$ cat src/rtl/block_ram_port_master.sv
`default_nettype none
//------------------------------------------------------------------------------
// block_ram_port_master
// Valid/ready front-end for one block-RAM port with a 2-entry read-response
// buffer and a built-in constant fill engine.
// Revision: 1.0
//------------------------------------------------------------------------------
module block_ram_port_master #(
  parameter int DATA_BYTES  = 2,
  parameter int PARITY_BITS = 0,
  parameter int ADDR_WIDTH  = 10,
  localparam int DATA_WIDTH = DATA_BYTES * (8 + PARITY_BITS),
  parameter logic [DATA_WIDTH-1:0] FILL_VAL = '0
) (
  input  logic                  clock,
  input  logic                  resetN,
  input  logic                  reqValid,
  output logic                  reqReady,
  input  logic                  reqWrite,
  input  logic [DATA_BYTES-1:0] reqByteEnable,
  input  logic [ADDR_WIDTH-1:0] reqAddress,
  input  logic [DATA_WIDTH-1:0] reqData,
  output logic                  rspValid,
  input  logic                  rspReady,
  output logic [DATA_WIDTH-1:0] rspData,
  input  logic                  fillStart,
  output logic                  fillBusy,
  output logic                  fillDone,
  output logic                  ramEnable,
  output logic [DATA_BYTES-1:0] ramWriteEnable,
  output logic [ADDR_WIDTH-1:0] ramAddress,
  output logic [DATA_WIDTH-1:0] ramDataIn,
  input  logic [DATA_WIDTH-1:0] ramDataOut
);

  localparam logic [1:0] c_st_idle = 2'd0;
  localparam logic [1:0] c_st_fill = 2'd1;
  localparam logic [1:0] c_st_done = 2'd2;

  localparam logic [ADDR_WIDTH-1:0] c_addr_one  = {{(ADDR_WIDTH-1){1'b0}}, 1'b1};
  localparam logic [ADDR_WIDTH-1:0] c_addr_last = {ADDR_WIDTH{1'b1}};

  logic [1:0]            r_state;
  logic                  r_inflight;
  logic [1:0]            r_count;
  logic [DATA_WIDTH-1:0] r_head;
  logic [DATA_WIDTH-1:0] r_tail;
  logic [ADDR_WIDTH-1:0] r_fill_addr;

  logic w_idle;
  logic w_credit;
  logic w_accept;
  logic w_push;
  logic w_pop;

  // A read costs a buffer slot from acceptance on, so the buffer can never overflow.
  assign w_idle   = (r_state == c_st_idle);
  assign w_credit = (({1'b0, r_count} + {2'b00, r_inflight}) < 3'd2);
  assign reqReady = resetN & w_idle & ~fillStart & w_credit;
  assign w_accept = reqValid & reqReady;

  assign rspValid = (r_count != 2'd0);
  assign rspData  = r_head;
  assign w_pop    = rspValid & rspReady;
  assign w_push   = r_inflight;

  assign fillBusy = (r_state != c_st_idle);
  assign fillDone = (r_state == c_st_done);

  always_comb begin
    ramEnable      = 1'b0;
    ramWriteEnable = '0;
    ramAddress     = '0;
    ramDataIn      = '0;
    if (resetN) begin
      case (r_state)
        c_st_idle: begin
          ramEnable      = w_accept;
          ramWriteEnable = (w_accept & reqWrite) ? reqByteEnable : '0;
          ramAddress     = reqAddress;
          ramDataIn      = reqData;
        end
        c_st_fill: begin
          ramEnable      = 1'b1;
          ramWriteEnable = {DATA_BYTES{1'b1}};
          ramAddress     = r_fill_addr;
          ramDataIn      = FILL_VAL;
        end
        default: ;
      endcase
    end
  end

  always_ff @(posedge clock or negedge resetN) begin
    if (!resetN) begin
      r_state     <= c_st_idle;
      r_fill_addr <= '0;
    end else begin
      case (r_state)
        c_st_idle: begin
          if (fillStart) r_state <= c_st_fill;
        end
        c_st_fill: begin
          r_fill_addr <= r_fill_addr + c_addr_one;
          if (r_fill_addr == c_addr_last) r_state <= c_st_done;
        end
        c_st_done: r_state <= c_st_idle;
        default:   r_state <= c_st_idle;
      endcase
    end
  end

  // r_head is the visible output word; it keeps its value once the buffer drains.
  always_ff @(posedge clock or negedge resetN) begin
    if (!resetN) begin
      r_inflight <= 1'b0;
      r_count    <= 2'd0;
      r_head     <= '0;
      r_tail     <= '0;
    end else begin
      r_inflight <= w_accept & ~reqWrite;
      case ({w_push, w_pop})
        2'b10: begin
          if (r_count == 2'd0) r_head <= ramDataOut;
          else                 r_tail <= ramDataOut;
          r_count <= r_count + 2'd1;
        end
        2'b01: begin
          if (r_count == 2'd2) r_head <= r_tail;
          r_count <= r_count - 2'd1;
        end
        2'b11: begin
          if (r_count == 2'd1) begin
            r_head <= ramDataOut;
          end else begin
            r_head <= r_tail;
            r_tail <= ramDataOut;
          end
        end
        default: ;
      endcase
    end
  end

endmodule
`default_nettype wire

$ cat config.mk
export PLATFORM = asap7
export DESIGN_NAME = block_ram_port_master
export DESIGN_NICKNAME = d
export VERILOG_FILES = /design/src/rtl/block_ram_port_master.sv
export SDC_FILE = /design/constraint.sdc
export NUM_CORES = 1
export LEC_CHECK = 0
export ABC_CLOCK_PERIOD_IN_PS = 200
export BUFFER_PORTS_ARGS = -buffer_cell BUFx2_ASAP7_75t_R
export CORE_UTILIZATION = 52
export CORNER = BC
export CTS_BUF_LIST = BUFx4_ASAP7_75t_R BUFx8_ASAP7_75t_R BUFx16f_ASAP7_75t_R
export DETAILED_ROUTE_END_ITERATION = 8
export PLACE_DENSITY = 0.87
export SYNTH_ARGS = -nofsm -noshare
export SYNTH_HDL_FRONTEND = slang
export SYNTH_SLANG_ARGS = --single-unit
$ cat constraint.sdc
# times in ps, capacitances in fF
create_clock -name clock -period 200 [get_ports clock]
set_input_delay 10 -clock clock [delete_from_list [all_inputs] [get_ports clock]]
set_output_delay 10 -clock clock [all_outputs]
set_load 1 [all_outputs]
# Word level (Yosys, flattened, before mapping)
# Index checks and enable logic that the tools add are counted.
[word_totals]
reg_bits = 47
latchBits = 0
ram_bits = 0
rom_bits = 0
in_bits = 50
output_inout_bits = 49
mem_count = 0
[classes]
add_sub_neg = 4
mul = 0
div_mod_pow = 0
n_lt_le_gt_ge = 1
eq_ne = 14
shift = 0
n_mux = 20
bitwise_logic = 9
reduce_logical = 10
[op_table]
columns = ["op", "n"]
rows = [
  ["2-to-1 mux 16 bit", 7],
  ["case mux 16 bit (3 select lines)", 1],
  ["case mux 16 bit (2 select lines)", 1],
  ["case mux 10 bit (2 select lines)", 1],
  ["!= test 2 bit (second input constant)", 6],
  ["case mux 2 bit (2 select lines)", 3],
  ["adder 10 x 1 -> 10 bit (second input constant)", 1],
  ["== test 10 bit (second input constant)", 1],
  ["2-to-1 mux 10 bit", 1],
  ["== test 2 bit (second input constant)", 4],
  ["2-to-1 mux 2 bit", 4],
  ["nonzero test 2 bit", 4],
  ["AND 1 bit", 7],
  ["== test 2 x 1 -> 1 bit (second input constant)", 3],
  ["AND reduction 3 bit", 2],
  ["zero test 2 bit", 2],
  ["adder 2 x 1 -> 3 bit", 1],
  ["less-than comparator 3 x 2 -> 1 bit (second input constant)", 1],
  ["nonzero test 3 bit", 1],
  ["adder 2 x 1 -> 2 bit (second input constant)", 1],
  ["inverter 1 bit", 2],
  ["case mux 1 bit (2 select lines)", 1],
  ["AND reduction 2 bit", 1],
  ["subtractor 2 x 1 -> 2 bit (second input constant)", 1],
  ["2-to-1 mux 1 bit", 1],
]

# Logic depth before layout (Yosys ltp)
# Gate-level depths: netlist of the first run.
[depth]
word_depth = 9
ltp_mapped = 8

# Worst setup path before layout of the first run
# OpenSTA, ideal clock, no wires.
[synth_timing]
path_type = "flip-flop to flip-flop"
startpoint = "register r_inflight"
endpoint = "register r_head[10], in the netlist rspData[10]"
setup_ps = 15.1
arrival_time_ps = 168.4
t_required_ps = 184.9
setup_slack_ps = 16.5
path_stages_with_launch = 8
cell_sequence = "DFFASRHQNx1 > INVx1 > AND2x2 > OA21x2 > BUFx6f > BUFx2 > OR3x1 > OAI21x1"
[synth_between]
elab_chain_len = 3
elab_cells_between_ends = 8
classes_between = "eq/ne: 5; mux: 1; reduce/logical: 2"
[synth_lines]
columns = ["element", "line_no", "rtl"]
rows = [
  ["start, declared", "44", "logic r_inflight;"],
  ["start signal, assigned", "121", "r_inflight <= w_accept & ~reqWrite;"],
  ["== test 2 x 1 -> 1 bit / == test 2 bit (equally long branches)", "122", "case ({w_push, w_pop})"],
  ["!= test 2 bit (no line) / nonzero test 3 bit (equally long branches)", "--", ""],
  ["AND reduction 3 bit (no line)", "--", ""],
  ["end signal, assigned", "124", "if (r_count == 2'd0) r_head <= ramDataOut;"],
  ["end signal, assigned", "129", "if (r_count == 2'd2) r_head <= r_tail;"],
  ["end signal, assigned", "134", "r_head <= ramDataOut;"],
  ["end, declared", "46", "logic [DATA_WIDTH-1:0] r_head;"],
]
# Parallel ways exist; a longest one is shown, timed or not.
# A chain may end at the register's enable or synchronous reset.

# Worst setup path after layout of the first run
[layout_timing]
startpoint = "register r_inflight"
endpoint = "output port ramWriteEnable[1]"
[layout_between]
elab_chain_len = 8
[layout_lines]
columns = ["element", "line_no", "rtl"]
rows = [
  ["adder 2 x 1 -> 3 bit", "58", "assign w_credit = (({1'b0, r_count} + {2'b00, r_inflight}) < 3'd2);"],
  ["less-than comparator 3 x 2 -> 1 bit", "58", ""],
  ["AND 1 bit", "59", "assign reqReady = resetN & w_idle & ~fillStart & w_credit;"],
  ["AND 1 bit", "60", "assign w_accept = reqValid & reqReady;"],
  ["AND 1 bit", "79", "ramWriteEnable = (w_accept & reqWrite) ? reqByteEnable : '0;"],
  ["2-to-1 mux 2 bit", "79", ""],
  ["case mux 2 bit (2 select lines)", "76", "case (r_state)"],
  ["2-to-1 mux 2 bit", "75", "if (resetN) begin"],
  ["end, declared", "30", "output logic [DATA_BYTES-1:0] ramWriteEnable,"],
]
# No other way between the ends.

==> results.toml, run 1 <==
[sta]
min_period_over_period_pct = 103
clock_skew_ps = 2.89
setup_violations = 11
layout_setup_ws_ps = -5.17
fin_crit_ps = 205
worst-slew-pin-transition_ps = 107
max_freq_ghz = 4.87
relSlewSlack_pct = 66.4
rsz0062_at_grt = "yes"
finalMaxSlewViolations = 0
hold_viol_final = 0

[drt]
routedWlPerCell_um = 1.60
routed_via_density = 6.01
drt-initial-drc-count = 106
drtPass1Iterations = 4
num_vias = 3265
antenna_left = 0
drc = 0
wl_m4_um = 165
drt-m2-wl_um = 275
m3_length_um = 402
wl_um = 869

[synth]
synthDistinctLibCells = 33
ys_warn_count = 1
synth_area_um2 = 39.6
ys_seq_area_share_pct = 45.0
synth-main-ff-cell = "DFFASRHQNx1"
synthArstFlopShare_pct = 100
synth.ff_latch_count = 47
synthCells = 290
avgSynthCellArea_um2 = 0.137

[global_route]
grtUsagem3_pct = 18.6
overflow = 0
grt_pass1_wl_um = 1450
grt_pass1_vias = 3187
grt.total_usage_pct = 9.56
grt_max_degree = 50
top_usage_layer = "M2"
m4_usage_pct = 5.85
grt.m2_usage_pct = 20.5

[critical_path]
cp_max_fo = 2
rrSetupSlack_ps = 12
crit_path_end = "ramWriteEnable[1]"
crit_family = "simple AND/OR/NAND/NOR gates"
cp-start-kind = "register"
max_stage_delay_ps = 44
crit_type = "reg2out"
critical_path.cell_chain = "BUFx3, OR2x2, AND4x1, AND4x1, AO21x2, BUFx3"
startpoint = "r_inflight"
critPathArrivalTime_ps = 195
rr_endpoint = "r_fill_addr[9]"
slowest_stage = "DFFASRHQNx1"
end_kind = "output port"
crit_buf_inv = 2
reg2reg_from = "r_state[1]"
worstRegToRegCells = 6
cp.depth = 6
required_ps = 190

[power_and_ir_drop]
switchingPower_uw = 276
p_per_area_nw_per_um2 = 16600
p_comb_share_pct = 32.0
ir_drop_v = 0.00558
pwr-share-clk_pct = 21.4
p_sw_share_pct = 30.7
intPower_uw = 624
power_frac_seq_pct = 46.6
p_leak_uw = 0.0308

[clocking]
cts_root_buf = "BUFx4"
h-tree-depth = 2
cts_tree = "done"
clockBufferDepth = 2
cts.sinks = 47
clkLatencyLatePin_ps = 43
clkTransAtPathRegs_ps = 19
cts_buffers = 5

[finish]
final_area_um2 = 54.2
diodes = 0
final_common_cell = "BUFx2"
area_delta_synth_final_pct = 36.8
nets = 528
num-fill-cells = 378
most-common-layout-cells = "BUFx2 (137), DFFASRHQNx1 (47), TIEHIx1 (47), INVx1 (45), AO21x1 (36)"
drive_gt1_share_pct = 46.3

[hold_path]
hold_class = "in2async"

[die]
start_util_pct = 52.7
die-area_um2 = 115
core_region_area_um2 = 75.1
io_pins = 99
die_w_um = 10.7
fp.dieH_um = 10.7
rows = 32

[outcome]
violations = "setup timing"
status = "finished with violations"

[place]
dpl.hpwl_um = 623
gp_congestion = 0.575
portBuffers = 98
post-place-ws_ps = 9.61
placed_area_um2 = 49.9

[job]
maxCapViolCount = 0
[registers in the layout (all words and copies together), names as in the netlist]
name,count
r_state,2
rspData,16
r_fill_addr,10
r_inflight,1
r_tail,16
r_count,2
[per-stage QoR]
stage               instances  TNS (ps)  hold WS, ps  utilization, %  total power [µW]
finish                    543     -25.0         3.19            72.2               901
global route              543      -103         3.29            72.2               931
CTS                       541     -23.1         1.48            71.9               902
detailed placement        489         0         24.2            66.4               699
global placement          489         0         24.2            66.4               694
floorplan                 336         0        -6.90               -               607
[power by group through the flow]
stage               registers [µW]  logic [µW]  clock network (µW)
floorplan                      421         186                   0
CTS                            419         289                 194
finish                         419         289                 193
global placement               427         267                   0
global route                   423         304                 203
detailed placement             428         271                   0
[cells by family after synthesis]
family,synth area share (%)
AOI/OAI and AO/OA,22.6
xor gates and xnor gates,3.35
buffers and inverters,9.46
DFF,45.0
other,0.110
and+or+nand+nor,19.5
[metal layers]
layer  share of wire [%]  vias up
M2                    32     1704
M3                    46      268
M1                     -     1263
M4                    19       30
M6                     0        0
M5                   3.0        0
M7                     0        -
[synthesized netlist by cell type (3+ instances only)]
cell type | instances | area [µm²]
XNOR2x1 | 3 | 0.525
OR4x1 | 3 | 0.306
AND3x1 | 4 | 0.350
AND2x2 | 22 | 1.92
BUFx6f | 4 | 0.583
INVx1 | 45 | 1.97
OAI21x1 | 21 | 2.45
BUFx2 | 12 | 0.875
NOR2x1 | 19 | 1.66
XNOR2x2 | 5 | 0.802
OR3x1 | 18 | 1.57
NAND2x1 | 3 | 0.262
AO22x1 | 9 | 1.18
DFFASRHQNx1 | 47 | 17.8
OA21x2 | 18 | 1.84
AO21x1 | 36 | 3.15
[worst register-to-register path, stage by stage (launching register included)]
cell and delay [ps]:
DFFASRHQNx1 50, BUFx3 21, INVx4 7, OR4x2 36, OR2x6 23, OR4x1 31, XNOR2x1 10
[worst min path at each step]
stage | to | depth (start not counted) | startpoint
final | r_tail[15] | 4 | resetN
after floorplan | r_count[0] | 0 | resetN
after CTS | r_tail[5] | 3 | resetN
after detailed placement | r_inflight | 2 | reqValid
after global routing | r_tail[5] | 4 | ramDataOut[5]
after global placement | r_inflight | 2 | reqValid
[what timing repair did]
item	CTS	global route
hold buffers	40	1
resized for setup	3	0
pin swaps	5	2
hold endpoints to repair	74	11
setup buffers	4	1
setup endpoints to repair	28	28
[cell type report]
| cell class | count | area [µm²] | share of cell area, % |
|---|---|---|---|
| flip-flops and latches | 47 | 17.8 | 32.9 |
| tie cells | 47 | 2.06 | 3.79 |
| multi-input cells | 177 | 18.0 | 33.2 |
| clock inverters | 1 | 0.0583 | 0.108 |
| repair buffers | 153 | 11.6 | 21.3 |
| clock buffers | 7 | 0.714 | 1.32 |
| well taps | 64 | 1.87 | 3.44 |
| inverters | 47 | 2.11 | 3.90 |
Note: power is estimated with default switching activity, not from simulation.
==> run 2: changes to the inputs <==
Settings changed: ABC_CLOCK_PERIOD_IN_PS 200 to 230.
Clock period 200 ps to 230 ps, I/O delays scaled along.
==> results.toml, run 2 (synthesis gave the netlist of run 1 again) <==
[sta]
layout_setup_ws_ps = 10.0
finalSetupTns_ps = 0
hold_viol_final = 0
relSlewSlack_pct = 66.0
whs_ps = 3.64
finalMaxSlewViolations = 0
setup_violations = 0
max_freq_ghz = 4.55
clock_skew_ps = 2.53
rsz0062_at_grt = "no"
min_period_over_period_pct = 95.7
fin_crit_ps = 220
worst-slew-pin-transition_ps = 109

[critical_path]
worstRegToRegCells = 5
rr_endpoint = "rspData[15]"
crit_type = "reg2out"
cp_max_fo = 5
end_kind = "output port"
reg2reg_from = "r_count[1]"
cp-start-kind = "register"
critPathArrivalTime_ps = 209
required_ps = 219
crit_path_end = "ramWriteEnable[1]"
rrSetupSlack_ps = 19
startpoint = "r_inflight"

[place]
post-place-ws_ps = 25.4
portBuffers = 98
dpl.hpwl_um = 633
gp_congestion = 0.594

[global_route]
grt_max_degree = 51
grt_pass1_vias = 3095
overflow = 0
grt_pass1_wl_um = 1400
grt.total_usage_pct = 9.41

[finish]
final_common_cell = "BUFx2"
diodes = 0
most-common-layout-cells = "BUFx2 (138), DFFASRHQNx1 (47), TIEHIx1 (47), INVx1 (45), AO21x1 (36)"
drive_gt1_share_pct = 45.2
area_delta_synth_final_pct = 34.7
nets = 520

[clocking]
cts_root_buf = "BUFx4"
ctsResizeCount = 0
clockBufferDepth = 2
clkTransAtPathRegs_ps = 21
clkLatencyLatePin_ps = 43
cts_tree = "done"
h-tree-depth = 2
cts.sinks = 47
cts_buffers = 5

[drt]
m3_length_um = 398
wl_um = 847
drc = 0
drtPass1Iterations = 3
num_vias = 3204
routedWlPerCell_um = 1.58
routed_via_density = 5.99
drt-m2-wl_um = 273
antenna_left = 0
wl_m4_um = 147
drt-initial-drc-count = 97

[die]
io_pins = 99
start_util_pct = 52.7
die_w_um = 10.7
rows = 32
die-area_um2 = 115
core_region_area_um2 = 75.1
fp.dieH_um = 10.7

[job]
maxCapViolCount = 0

[power_and_ir_drop]
p_leak_uw = 0.0294
ir_drop_v = 0.00427
p_per_area_nw_per_um2 = 14600

[hold_path]
hold_class = "in2reg"
hold_start = "ramDataOut[6]"

[outcome]
status = "completed"
run 2: cell types whose count changed in the layout (fill, tap and decap cells not counted), sizes merged:
cell  previous run  this run
BUF            160       151
INV             48        49
run 2: how the worst min path moves through the flow:
stage,end,slack (ps),depth (start not counted)
detailed placement,r_inflight,25,2
CTS,r_tail[2],0.2,3
floorplan,r_count[0],-5,0
global placement,r_inflight,25,2
global route,r_tail[5],3,4
finish,r_tail[6],4,4
run 2: timing repair:
item | in CTS | in global routing
endpoints found under the hold margin | 69 | 8
setup endpoints to repair | 2 | 0
setup buffers | 2 | 0
hold buffers | 39 | 1
run 2: final cells by class:
cell class / count / area (µm²)
timing repair buffer: 145 / 10.7
tap: 64 / 1.87
multi-input combinational: 177 / 18.0
tie: 47 / 2.06
clock inverter: 2 / 0.146
inverter: 47 / 2.11
clock buffer: 6 / 0.612
sequential: 47 / 17.8
fill: 378 / 21.8
run 2: where the power goes:
| group | internal, µW | switching [µW] |
|---|---|---|
| combinational | 144 | 106 |
| sequential | 324 | 41.8 |
| clock | 67.2 | 98.1 |
run 2: routing by layer:
metal | vias up | part of all wire, % | global-route usage [%]
M1 | 1247 | - | -
M2 | 1662 | 32 | 18.7
M3 | 265 | 47 | 18.8
M4 | 30 | 17 | 6.35
M5 | 0 | 3.2 | 2.61
M6 | 0 | 0 | 0
M7 | - | 0 | 0
run 2: critical path: stages, from the launching register on:
cell and delay, ps:
DFFASRHQNx1 56, OR2x2 21, AND4x1 31, AND4x1 27
AO21x2 17, BUFx2 13
run 2: through the flow:
step	utilization [%]	area (µm²)	cells	total power [µW]
floorplan	-	41.6	336	528
global placement	65.9	49.5	485	604
detailed placement	65.9	49.5	485	609
CTS	70.9	53.3	534	783
global route	71.0	53.3	535	807
finish	71.0	53.3	535	781
